<file path="config.mk">
export PLATFORM = ihp-sg13g2
export DESIGN_NAME = inst_queue
export DESIGN_NICKNAME = d
export VERILOG_FILES = /design/src/rtl/inst_queue_pkg.sv /design/src/rtl/inst_queue_ram.sv /design/src/rtl/inst_queue.sv
export SDC_FILE = /design/constraint.sdc
export NUM_CORES = 1
export LEC_CHECK = 0
export ABC_AREA = 1
export BUFFER_PORTS_ARGS = -buffer_cell sg13g2_buf_2
export CAP_MARGIN = 20
export CORE_MARGIN = 22
export CORE_UTILIZATION = 55
export DETAILED_ROUTE_END_ITERATION = 10
export GPL_ROUTABILITY_DRIVEN = 1
export PLACE_DENSITY = 0.76
export SYNTH_ARGS = -nofsm -noshare
export SYNTH_HDL_FRONTEND = slang
export SYNTH_SLANG_ARGS = --single-unit
</file>
<file path="constraint.sdc">
create_clock -name clk -period 1.3 [get_ports clk]
set_input_delay 0.13 -clock clk [delete_from_list [all_inputs] [get_ports clk]]
set_output_delay 0.13 -clock clk [all_outputs]
set_load 0.02 [all_outputs]
</file>
<file path="src/rtl/inst_queue_pkg.sv">
// Shared types and constants for the instruction fetch queue.
package inst_queue_pkg;

  typedef logic [31:0] inst_t;
  typedef logic [31:0] addr_t;

  localparam int    IQ_DEPTH = 8;
  localparam inst_t INST_NOP = 32'h0000_0013;  // addi x0,x0,0

  // One queue slot: fetched PC and its instruction word.
  typedef struct packed {
    addr_t pc;
    inst_t inst;
  } iq_entry_t;

  localparam int ENTRY_W = $bits(iq_entry_t);

endpackage

</file>
<file path="src/rtl/inst_queue_ram.sv">
// DEPTH x 64-bit storage: one synchronous write port, one asynchronous read
// port. Contents are deliberately not reset.
module inst_queue_ram
  import inst_queue_pkg::*;
#(
  parameter int DEPTH = IQ_DEPTH,
  parameter int AW    = $clog2(DEPTH)
) (
  input  logic               clk,
  input  logic               we,
  input  logic [AW-1:0]      waddr,
  input  logic [ENTRY_W-1:0] wdata,
  input  logic [AW-1:0]      raddr,
  output logic [ENTRY_W-1:0] rdata
);

  logic [ENTRY_W-1:0] mem [DEPTH];

  // Write port: capture the incoming entry on the clock edge.
  always_ff @(posedge clk) begin
    if (we) mem[waddr] <= wdata;
  end

  assign rdata = mem[raddr];

endmodule

</file>
<file path="src/rtl/inst_queue.sv">
// Instruction fetch queue: circular FIFO of {pc, inst} between fetch and
// dispatch, valid/ready on both sides, single-cycle flush on redirect.
module inst_queue
  import inst_queue_pkg::*;
#(
  parameter int DEPTH = IQ_DEPTH
) (
  input  logic                       clk,
  input  logic                       rst,
  input  logic                       flush,
  input  logic                       in_valid,
  output logic                       in_ready,
  input  logic [31:0]                in_pc,
  input  logic [31:0]                in_inst,
  output logic                       out_valid,
  input  logic                       out_ready,
  output logic [31:0]                out_pc,
  output logic [31:0]                out_inst,
  output logic [$clog2(DEPTH):0]     count
);

  localparam int               PTR_W    = $clog2(DEPTH);
  localparam logic [PTR_W:0]   FULL_CNT = (PTR_W+1)'(DEPTH);

  logic [PTR_W-1:0] rd_ptr, wr_ptr;
  logic             push, pop;
  iq_entry_t        wr_entry, rd_entry;

  // Ready/valid depend only on registered occupancy, so a full queue refuses
  // a push even when dispatch pops in the same cycle.
  assign in_ready  = (count != FULL_CNT);
  assign out_valid = (count != '0);
  assign push      = in_valid & in_ready;
  assign pop       = out_valid & out_ready;

  assign wr_entry.pc   = in_pc;
  assign wr_entry.inst = in_inst;

  inst_queue_ram #(.DEPTH(DEPTH), .AW(PTR_W)) u_ram (
    .clk   (clk),
    .we    (push & ~flush),
    .waddr (wr_ptr),
    .wdata (wr_entry),
    .raddr (rd_ptr),
    .rdata (rd_entry)
  );

  // Pointers and occupancy; flush wins over any same-cycle push or pop.
  always_ff @(posedge clk or posedge rst) begin
    if (rst) begin
      rd_ptr <= '0;
      wr_ptr <= '0;
      count  <= '0;
    end else if (flush) begin
      rd_ptr <= '0;
      wr_ptr <= '0;
      count  <= '0;
    end else begin
      if (push) wr_ptr <= wr_ptr + 1'b1;
      if (pop)  rd_ptr <= rd_ptr + 1'b1;
      unique case ({push, pop})
        2'b10:   count <= count + 1'b1;
        2'b01:   count <= count - 1'b1;
        default: count <= count;
      endcase
    end
  end

  // Head presentation: an empty queue shows PC 0 and a NOP to the decoders.
  always_comb begin
    out_pc   = '0;
    out_inst = INST_NOP;
    if (out_valid) begin
      out_pc   = rd_entry.pc;
      out_inst = rd_entry.inst;
    end
  end

endmodule
</file>
* After elaboration in Yosys (flattened, before gate mapping)
Memory sizes are Yosys's and may differ from the RTL's. Cells that the tools add are included. W data, S select, Z words.
Word-level totals: memories kept 1, output and inout bits 70, register bits after elaboration 10, bits in writable memories 512
Operators by class: reduce and logical (&&, ||, !) cells 4, add/subtract/negate cells 4, bitwise operators 4, mux-type cells 10, equality and inequality tests 3
Memory list:
- u_ram.mem | words 8, width 64, rd ports 1, clocked after memory_dff 0, wr ports 1, RTL line inst_queue_ram.sv:17 | logic [ENTRY_W-1:0] mem [DEPTH];
Operators by type and width (count):
- $mux W32 | 2
- $mux W3 | 4
- $pmux W4 S2 | 1
- $add A3 B1 Y3 const B | 2
- $add A4 B1 Y4 const B | 1
- $mux W4 | 1
- $ne A4 B4 Y1 const B | 1
- $reduce_bool A2 Y1 | 2
- $reduce_bool A4 Y1 | 1
- $sub A4 B1 Y4 const B | 1
- $and A1 B1 Y1 | 3
- $reduce_bool A3 Y1 | 1
- $eq A2 B1 Y1 const B | 1
- $eq A2 B2 Y1 const B | 1
- $mux W1 | 2
- $not A1 Y1 | 1

* Longest topological paths before layout
Gate-level depths: netlist of the first run.
word-level depth 5, depth in mapped cells 13, gate-level depth less buffers 12

* Cells and area by module
Synthesis of the first run repeated with hierarchy kept, for this count alone.
Unflattened totals: cells, all modules 3455, area, all modules 53914.9 µm²
Modules (own cells, without submodules):
- inst_queue_ram | seq. area each 25082.3 µm², cells each 3305, times used 1, area an instance 52209.4 µm²
- inst_queue | seq. area each 489.9 µm², cells each 150, times used 1, area an instance 1705.5 µm²

* Least setup slack after synthesis of the first run
No wires, ideal clock.
kind register -> register, start register count[0], end register count[2], setup time 0.128 ns, slack 0.092 ns, stages on the path, launching flop included 13, path buffers 1, required time 1.172 ns, clock period less this slack 1.208 ns, arrival time 1.080 ns, cell sequence dfrbpq_1 > buf_8 > nor2_2 > nand2_2 > nand2_2 > nand2_2 > nand2_2 > inv_4 > nor2_2 > inv_4 > a21oi_2 > o21ai_1 > o21ai_1
Between the ends: cells in the longest elaborated chain, start to end 5, elaborated cells between the ends (all ways) 11
Ends and longest elaborated chain:
- start, declared | RTL line inst_queue.sv:19 | output logic [$clog2(DEPTH):0] count
- start signal, assigned | RTL line inst_queue.sv:62 | 2'b10: count <= count + 1'b1;
- start signal, assigned | RTL line inst_queue.sv:63 | 2'b01: count <= count - 1'b1;
- start signal, assigned | RTL line inst_queue.sv:64 | default: count <= count;
- $ne A4 B4 Y1 (*) | RTL line inst_queue.sv:31 | assign in_ready = (count != FULL_CNT);
- net in_ready | RTL line inst_queue.sv:12 | output logic in_ready,
- $and A1 B1 Y1 (*) | RTL line inst_queue.sv:33 | assign push = in_valid & in_ready;
- $eq A2 B1 Y1 or $eq A2 B2 Y1 (tied branches) | RTL line inst_queue.sv:61 | unique case ({push, pop})
- $pmux W4 S2 | RTL line inst_queue.sv:61
- $mux W4 | RTL line inst_queue.sv:54 | end else if (flush) begin
The timed path passes the listed nets; every way through them passes the cells marked *. A chain may end at the register's enable or synchronous reset.

* Worst setup path after layout of the first run
start register rd_ptr[2], end output out_inst[2]
Between the ends: cells in the longest elaborated chain, start to end 2
Ends and longest elaborated chain:
- start, declared | RTL line inst_queue.sv:25 | logic [PTR_W-1:0] rd_ptr, wr_ptr;
- start signal, assigned | RTL line inst_queue.sv:60 | if (pop) rd_ptr <= rd_ptr + 1'b1;
- $mem_v2 Z8 W64
- $mux W32 | RTL line inst_queue.sv:73 | if (out_valid) begin
- end, declared | RTL line inst_queue.sv:18 | output logic [31:0] out_inst,
No other way between the ends.

==> reports/metrics.yaml, run 1 <==
outcome: "complete, but fails checks"
failed_checks: "fanout limit, setup timing"
worstMarginPinSlew_ns: 0.309
ioPinCount: 139
crit_type: "reg -> out"
grt_pass1_wl_mm: 147
grt_overflow_total: 0
cts.path.max_buffers: 3
cp_slowest_cell: "dfrbpq_1"
clock-sinks: 522
drcViolationCount: 0
yosysWarnings: 1
routed_wl_mm: 111
coreArea_um2: 79200
nNetsFinal: 3728
vias_per_cell: 6.27
grt_setup_unrepaired: "yes"
portBuffers: 138
synth_top_area_cell: "dfrbpq_1"
slew_headroom_pct: 87.7
drive_gt1_share_pct: 19.0
syn-cell-area_um2: 44300
fin_setup_tns_ns: -13.72
peakVddDrop_uv: 21100
clkLatencyLatePin_ns: 0.34
stdcell_area_um2: 63500
synth_flop_cell: "dfrbpq_1"
end_kind: "output port"
critical_path_required_ns: 1.17
period_share_pct: 122
grt_start_max_net_pins: 17
syn_inst: 2668
dieArea_um2: 107000
htree_levels: 4
synth-seq-cells: 522
finalPower_w: 0.0600
drt_iter0_drc: 1785
yosysMostFrequentCell: "nand2_1"
die_h_um: 328
cts_buffers: 83
layout_min_cycle_time_ns: 1.59
grt_usage_pct: 11.4
worstPathMaxFanout: 7
drv_fanout: 1
ant_nets: 0
postSynthAreaPerCell_um2: 16.6
netlist_top_cells_count: "nand2_1, dfrbpq_1, o21ai_1, nand3_1, nand2b_1"
synth_cell_type_count: 25
die_w_um: 328
cts_root_buffer: "buf_16"
ff2ff_path_depth: 11
p_leak_nw: 1680
slew_viol_final: 0
syn2layout_area_growth_pct: 43.5
wl_per_cell_um: 30.3
via_count: 23000
finalHoldViolCount: 0
crit_arrival_ns: 1.46
hpwl_mm: 69.2
setup_viol: 91
fmax_ghz: 0.631
cp-start-kind: "flip-flop"
hold_depth: 3
gp_congestion: 0.493
n_fill_cell: 2608
n_tap_cell: 0
cts_tree: "built"
clk_pin_slew_ns: 0.02
worstHoldPathType: "in -> reg"
insertedDiodeCount: 0
start_util_pct: 55.9
rows: 74
synth_top_area_share_pct: 57.8
cpPeakStageDelay_ns: 0.18
maxCapViolations: 0
post_dp_cell_area_um2: 51400
ys_top_cells_by_area: "dfrbpq_1, o21ai_1, nand2_1"
synth-seq-area-share_pct: 57.8
antenna_found_initial: 0
cp_cell_sequence: "inv_1 -> buf_8 -> buf_1 -> a21oi_1 -> nand3_1 -> and3_1 -> buf_2"
first_pass_iters: 5
fin_skew_ns: 0.0130
postLayoutSetupSlackWorst_ns: -0.286
powerDensity_nw_per_um2: 945
grt_pass1_vias: 20900
-- critical path: cells and delay by family (launching register included) --
family,cells,cell delay [ns]
buf+inv,4,0.53
flops,1,0.18
compound gates,1,0.15
simple gates,2,0.26
-- path summary, 6_finish.rpt --
path	start	end	slack [ns]
worst max-delay path	rd_ptr[2]$_DFFE_PP0P_	out_inst[2]	-0.29
worst min-delay path	in_pc[18]	u_ram.mem[0][50]$_DFFE_PP_	0.11
worst max register to register	count[2]$_DFFE_PP0P_	u_ram.mem[7][4]$_DFFE_PP_	-0.08
worst min register to register	u_ram.mem[5][49]$_DFFE_PP_	u_ram.mem[5][49]$_DFFE_PP_	0.28
max in group asynchronous	rst	count[1]$_DFFE_PP0P_	0.89
min in group asynchronous	rst	rd_ptr[0]$_DFFE_PP0P_	0.27
-- state kept, by name, indices dropped and copies added (netlist names) --
| signal | count |
|---|---|
| count | 4 |
| wr_ptr | 3 |
| u_ram.mem | 512 |
| rd_ptr | 3 |
-- cell type report --
type                            count  area, um^2  share of cell area, %
Timing Repair Buffer              613       12800                   20.2
Tie cell                          512        3720                   5.85
Multi-Input combinational cell   1845       16500                   25.9
Sequential cell                   522       25600                   40.3
Inverter                           82         475                  0.748
Clock buffer                       98        4450                   7.00
-- routing by layer --
layer | up-vias | wire (um) | GRT usage (%)
Metal2 | 10900 | 60900 | 30.0
Metal4 | 4 | 8290 | 0.135
Metal5 | - | 58 | 0
Metal1 | 10900 | - | -
Metal3 | 1188 | 42000 | 16.8
-- cells by family (layout without fill, tap and decap cells) --
kind of cell           Yosys count  after routing  share of synthesized area, %
buffers and inverters          300            793                          5.81
multiplexers                     1              1                        0.0410
AND/OR/NAND/NOR               1185           1185                          22.5
flip-flops                     522            522                          57.8
other                            1            512                        0.0164
XOR/XNOR                         1              1                        0.0328
AO/OA/AOI/OAI                  658            658                          13.9
-- report_power, final --
group	internal, W	switching, W
clock	0.0109	0.00521
sequential	0.0268	0.00147
combinational	0.00814	0.00746
-- cell usage in the layout (no fill, tap or decap) --
cell type / n
a21o_1: 6
a21oi_1: 43
a21oi_2: 14
a22oi_1: 79
and3_1: 47
and3_2: 14
buf_1: 142
buf_16: 233
buf_2: 132
buf_4: 34
buf_8: 168
dfrbpq_1: 517
dfrbpq_2: 5
dlygate4sd3_1: 2
inv_1: 76
inv_2: 1
inv_4: 5
mux2_1: 1
nand2_1: 494
nand2_2: 84
nand2b_1: 257
nand3_1: 265
nor2_1: 10
nor2_2: 6
nor2b_1: 2
nor3_1: 6
o21ai_1: 516
tiehi: 512
xnor2_1: 1
-- metrics by stage --
step           hold WS, ns  worst slack, ns  utilization [%]  cells
2_1_floorplan        0.260           0.0919                -   3179
3_3_place_gp         0.275          0.00233             64.8   3480
6_report             0.111           -0.286             80.2   3672
3_5_place_dp         0.279          -0.0477             64.8   3480
5_1_grt             0.0391           -0.428             80.2   3672
4_1_cts            0.00795           -0.282             73.3   3591
-- what timing repair did --
| action | 4_1_cts | 5_1_grt |
|---|---|---|
| gates cloned | 0 | 0 |
| setup buffers | 14 | 82 |
| hold buffers | 0 | 2 |
| resized for setup | 244 | 470 |
| pin swaps | 70 | 60 |
| endpoints found under the hold margin | 0 | 1 |
| setup endpoints to repair | 210 | 337 |
No activity file was read; power rests on OpenSTA's default activity.
==> run 2, diff against run 1 <==
--- a/config.mk
+++ b/config.mk
@@ -9,10 +9,9 @@
 export BUFFER_PORTS_ARGS = -buffer_cell sg13g2_buf_2
 export CAP_MARGIN = 20
 export CORE_MARGIN = 22
-export CORE_UTILIZATION = 55
+export CORE_UTILIZATION = 40
 export DETAILED_ROUTE_END_ITERATION = 10
 export GPL_ROUTABILITY_DRIVEN = 1
-export PLACE_DENSITY = 0.76
 export SYNTH_ARGS = -nofsm -noshare
 export SYNTH_HDL_FRONTEND = slang
 export SYNTH_SLANG_ARGS = --single-unit
==> run 2 against run 1 <==
The run still ends with fanout limit, setup timing unresolved. Worst hold slack lost 0.019 ns. Clock-buffer cell count unchanged. Global-route usage fell by 2.9 points. Utilization decreased by 26 points. Register-to-register slack improved by 0.16 ns. Total power fell by 1.8%. Non-clock buffer count shrank 44. Die area up 32%. Worst setup slack improved by 0.086 ns. Sequential share of layout area rose by 2.7 points.
==> reports/metrics.yaml, run 2 (same netlist as run 1, synthesis figures left out) <==
hpwl_mm: 69.5
clk_pin_slew_ns: 0.02
crit_end: "out_pc[13]"
p_sw_share_pct: 22.3
p_leak_nw: 3590
gp_congestion: 0.503
drv_fanout: 1
start_util_pct: 40.5
p_switching_w: 0.0131
syn2layout_area_growth_pct: 34.4
coreArea_um2: 109000
first_pass_iters: 7
startpoint: "rd_ptr[0]$_DFFE_PP0P_"
drive_gt1_share_pct: 17.1
die_h_um: 377
fin_util_pct: 54.5
cts_buffers: 83
dp_cells: 3498
cts.path.max_buffers: 3
fin_skew_ns: 0.00710
grt_usage_pct: 8.50
layout_common_cells: "nand2_1, dfrbpq_1, o21ai_1"
grt_pass1_wl_mm: 143
seqPwrFrac_pct: 47.6
slew_viol_final: 0
ff2ff_path_depth: 11
drcViolationCount: 0
grt_setup_unrepaired: "yes"
grt_start_max_net_pins: 17
worstMarginPinSlew_ns: 0.265
vias_per_cell: 5.59
nNetsFinal: 3684
die_w_um: 377
crit_type: "reg -> out"
insertedDiodeCount: 0
dieArea_um2: 142000
peakVddDrop_uv: 19900
grt_overflow_total: 0
slew_headroom_pct: 89.4
crit_arrival_ns: 1.37
setup_viol: 64
end_kind: "output port"
cp-start-kind: "flip-flop"
place_ws_ns: -0.0237
cts_tree: "built"
drt_iter0_drc: 898
layout_min_cycle_time_ns: 1.50
powerDensity_nw_per_um2: 990
portBuffers: 138
routed_wl_mm: 93.8
maxCapViolations: 0
failed_checks: "fanout limit, setup timing"
grt_pass1_vias: 20500
hp-start: "in_valid"
outcome: "complete, but fails checks"
antenna_found_initial: 0
n_tap_cell: 0
finalHoldViolCount: 0
ioPinCount: 139
rows: 87
clkLatencyLatePin_ns: 0.34
largest-register: "u_ram.mem"
r2r_slack_ns: 0.08
ant_nets: 0
pwr-share-clk_pct: 27.3
p_comb_share_pct: 25.2
worstHoldPathType: "in -> reg"
whs_ns: 0.0920
wl_per_cell_um: 25.8
fmax_ghz: 0.667
reg.largest.list: "u_ram.mem (512), count (4)"
p_int_w: 0.0458
clock-sinks: 522
finalNonFillerCells: 3628
period_share_pct: 115
critical_path_required_ns: 1.17
largest_reg_flops: 512
postLayoutSetupSlackWorst_ns: -0.200
htree_levels: 4
worstPathMaxFanout: 8
via_count: 20300
final_common_cell: "nand2_1"
reg2reg_to: "u_ram.mem[0][3]$_DFFE_PP_"
rr_startpoint: "count[3]$_DFFE_PP0P_"
cts_root_buffer: "buf_16"
==> run 2: cell count changes in the layout (fill, tap and decap cells not counted), moves of 17 or more <==
cell / previous run / this run
buf_4: 34 / 75
buf_2: 132 / 176
nand2_2: 84 / 15
buf_1: 142 / 124
nand2_1: 494 / 563
buf_16: 233 / 140
buf_8: 168 / 151
==> run 2: power groups by stage <==
| stage | combinational, W | sequential, W | clock [W] |
|---|---|---|---|
| 2_1_floorplan | 0.00696 | 0.0277 | 0 |
| 3_3_place_gp | 0.0112 | 0.0281 | 0 |
| 3_5_place_dp | 0.0113 | 0.0282 | 0 |
| 4_1_cts | 0.0144 | 0.0280 | 0.0162 |
| 5_1_grt | 0.0161 | 0.0283 | 0.0168 |
| 6_report | 0.0148 | 0.0280 | 0.0161 |
==> run 2: stage by stage <==
stage	total power, W	area (um^2)	setup TNS (ns)
after floorplan	0.0347	48000	0
after global placement	0.0393	51800	-0.0112
after detailed placement	0.0394	51800	-0.183
after CTS	0.0586	58700	-13.67
after global routing	0.0612	59500	-18.49
final	0.0589	59500	-9.99
==> run 2: what timing repair did <==
action                                  CTS  global route
gates resized for setup                 256            96
endpoints found under the setup margin   98           249
pin swaps                                79            70
endpoints found under the hold margin     2             0
hold buffers                              1             0
setup buffers                            13            20
==> run 2: routing by layer <==
metal | global-route usage [%] | routed length [um] | vias to the layer above
Metal4 | 0.137 | 1960 | 0
Metal5 | 0 | 0 | -
Metal3 | 14.2 | 42200 | 349
Metal1 | - | - | 10800
Metal2 | 20.3 | 49600 | 9126
==> run 2: worst min path at each step <==
stage                                            end  slack (ns)  cells past startpoint
final                          wr_ptr[0]$_DFFE_PP0P_        0.09                      3
after global routing           wr_ptr[0]$_DFFE_PP0P_        0.04                      3
after CTS                       count[0]$_DFFE_PP0P_        0.04                      4
after detailed placement  u_ram.mem[1][48]$_DFFE_PP_        0.28                      2
after global placement     u_ram.mem[1][7]$_DFFE_PP_        0.27                      2
after floorplan                wr_ptr[1]$_DFFE_PP0P_        0.26                      2
==> run 2: critical path, cell delays in order, from the launching register on <==
cell and delay [ns]:
dfrbpq_2 0.23, nor2_2 0.08, buf_8 0.11, buf_16 0.09, buf_16 0.08, a22oi_1 0.13, nand3_1 0.10, and3_1 0.11
buf_8 0.09
==> run 2: final cells by class <==
| cell class | instances | area, um^2 |
|---|---|---|
| Clock buffer | 98 | 4450 |
| Fill cell | 5834 | 49700 |
| Inverter | 82 | 475 |
| Multi-Input combinational cell | 1845 | 16200 |
| Sequential cell | 522 | 25600 |
| Tie cell | 512 | 3720 |
| Timing Repair Buffer | 569 | 9070 |
==> run 3, diff against run 2 <==
--- a/config.mk
+++ b/config.mk
@@ -10,6 +10,7 @@
 export CAP_MARGIN = 20
 export CORE_MARGIN = 22
 export CORE_UTILIZATION = 40
+export CTS_BUF_LIST = sg13g2_buf_4
 export DETAILED_ROUTE_END_ITERATION = 10
 export GPL_ROUTABILITY_DRIVEN = 1
 export SYNTH_ARGS = -nofsm -noshare
==> run 3 against run 2 <==
The flow still finishes with violations (fanout limit, setup timing). Register-to-register slack worse by 0.17 ns. Worst hold slack improved by 0.11 ns. Maximum frequency down 12%. Non-clock buffer count rose by 123. Wire length rose by 3.2%. Critical path depth unchanged. Largest cell class unchanged. Largest power group unchanged.
==> reports/metrics.yaml, run 3 (same netlist as run 1, synthesis figures left out) <==
n_tap_cell: 0
slew_headroom_pct: 89.6
worstHoldPathType: "in -> async"
maxCapViolations: 0
grt_pass1_vias: 21100
fin_setup_tns_ns: -24.77
dieArea_um2: 142000
peakVddDrop_uv: 46700
drcViolationCount: 0
rows: 87
cts_buffers: 115
multi_input_area_um2: 16300
cts_tree: "built"
worstMarginPinSlew_ns: 0.262
largest_reg_flops: 512
period_share_pct: 131
slew_viol_final: 0
p_leak_nw: 3420
setup_viol: 124
worstPathMaxFanout: 8
metal4_wirelength_mm: 2.45
drive_gt1_share_pct: 20.1
cts.path.max_buffers: 3
postLayoutSetupSlackWorst_ns: -0.409
coreArea_um2: 109000
fin_skew_ns: 0.0139
vias_per_cell: 5.45
clk_pin_slew_ns: 0.05
syn2layout_area_growth_pct: 43.7
rr_startpoint: "count[0]$_DFFE_PP0P_"
route.metal3.wl_mm: 42.7
antenna_found_initial: 1
drv_fanout: 1
crit_arrival_ns: 1.58
grt_start_max_net_pins: 17
whs_ns: 0.202
critical_path_required_ns: 1.17
gp_congestion: 0.503
dp_cells: 3498
failed_checks: "fanout limit, setup timing"
n_fill_cell: 5497
end_kind: "output port"
reg2reg_to: "u_ram.mem[3][57]$_DFFE_PP_"
first_pass_iters: 4
finalHoldViolCount: 0
insertedDiodeCount: 0
grt_overflow_total: 0
fin_util_pct: 58.2
ioPinCount: 139
wl_metal2_mm: 51.6
crit_type: "reg -> out"
finalPower_w: 0.0517
portBuffers: 138
clock-sinks: 522
ff2ff_path_depth: 11
routed.top_layer: "Metal5"
wl_per_cell_um: 25.2
ant_nets: 0
start_util_pct: 40.5
largest-register: "u_ram.mem"
layout_min_cycle_time_ns: 1.71
powerDensity_nw_per_um2: 812
final_common_cell: "nand2_1"
regArea_um2: 25600
layout_common_cells: "nand2_1, dfrbpq_1, o21ai_1"
cts_root_buffer: "buf_4"
reg.largest.list: "u_ram.mem (512), count (4)"
via_count: 21000
fmax_ghz: 0.585
htree_levels: 4
hpwl_mm: 69.5
drt_iter0_drc: 1035
finalNonFillerCells: 3842
r2r_slack_ns: -0.09
die_h_um: 377
outcome: "complete, but fails checks"
cp-start-kind: "flip-flop"
grt_usage_pct: 8.51
grt_setup_unrepaired: "yes"
die_w_um: 377
grt_pass1_wl_mm: 144
nNetsFinal: 3839
clkLatencyLatePin_ns: 0.54
routed_wl_mm: 96.8
-- run 3: layer usage --
| metal | track usage (%) | up-vias |
|---|---|---|
| Metal2 | 20.2 | 9414 |
| Metal4 | 0.154 | 2 |
| Metal5 | 0 | - |
| Metal1 | - | 11200 |
| Metal3 | 14.2 | 339 |
-- run 3: cell type report --
class,instances,area share [%]
Inverter,82,0.750
Clock buffer,129,2.94
Clock inverter,60,0.599
Sequential cell,522,40.2
Timing Repair Buffer,692,24.0
Tie cell,512,5.84
Multi-Input combinational cell,1845,25.7
-- run 3: worst max-delay path by stage --
| stage | from | end | slack, ns | depth (start not counted) |
|---|---|---|---|---|
| final | rd_ptr[0]$_DFFE_PP0P_ | out_pc[13] | -0.41 | 8 |
| after global routing | rd_ptr[0]$_DFFE_PP0P_ | out_inst[30] | -0.58 | 9 |
| after CTS | rd_ptr[0]$_DFFE_PP0P_ | out_inst[0] | -0.46 | 7 |
| after detailed placement | count[1]$_DFFE_PP0P_ | u_ram.mem[5][21]$_DFFE_PP_ | -0.02 | 8 |
| after global placement | count[3]$_DFFE_PP0P_ | u_ram.mem[5][22]$_DFFE_PP_ | -0.004 | 9 |
| after floorplan | count[0]$_DFFE_PP0P_ | count[2]$_DFFE_PP0P_ | 0.09 | 12 |
-- run 3: report_power, final --
group          total [W]  internal [W]  switching (W)
logic             0.0157       0.00881        0.00693
registers         0.0279        0.0267        0.00125
clock network    0.00800       0.00381        0.00419
-- run 3: worst max-delay path: stages (launching register included) --
cell      delay, ns
dfrbpq_2       0.24
nor2_2         0.08
buf_8          0.11
buf_16         0.10
buf_16         0.08
a22oi_1        0.13
nand3_1        0.10
and3_1         0.11
buf_8          0.09
-- run 3: repair_timing --
action,in CTS,in global routing
setup endpoints to repair,138,349
setup buffers,25,71
endpoints found under the hold margin,524,0
hold buffers,68,0
gates resized for setup,247,504
pin swaps,79,73
-- run 3: stage by stage --
stage	area, um^2	setup WS (ns)
3_5_place_dp	51800	-0.0237
6_report	63600	-0.409
3_3_place_gp	51800	-0.00427
4_1_cts	57500	-0.458
5_1_grt	63600	-0.585
2_1_floorplan	48000	0.0919
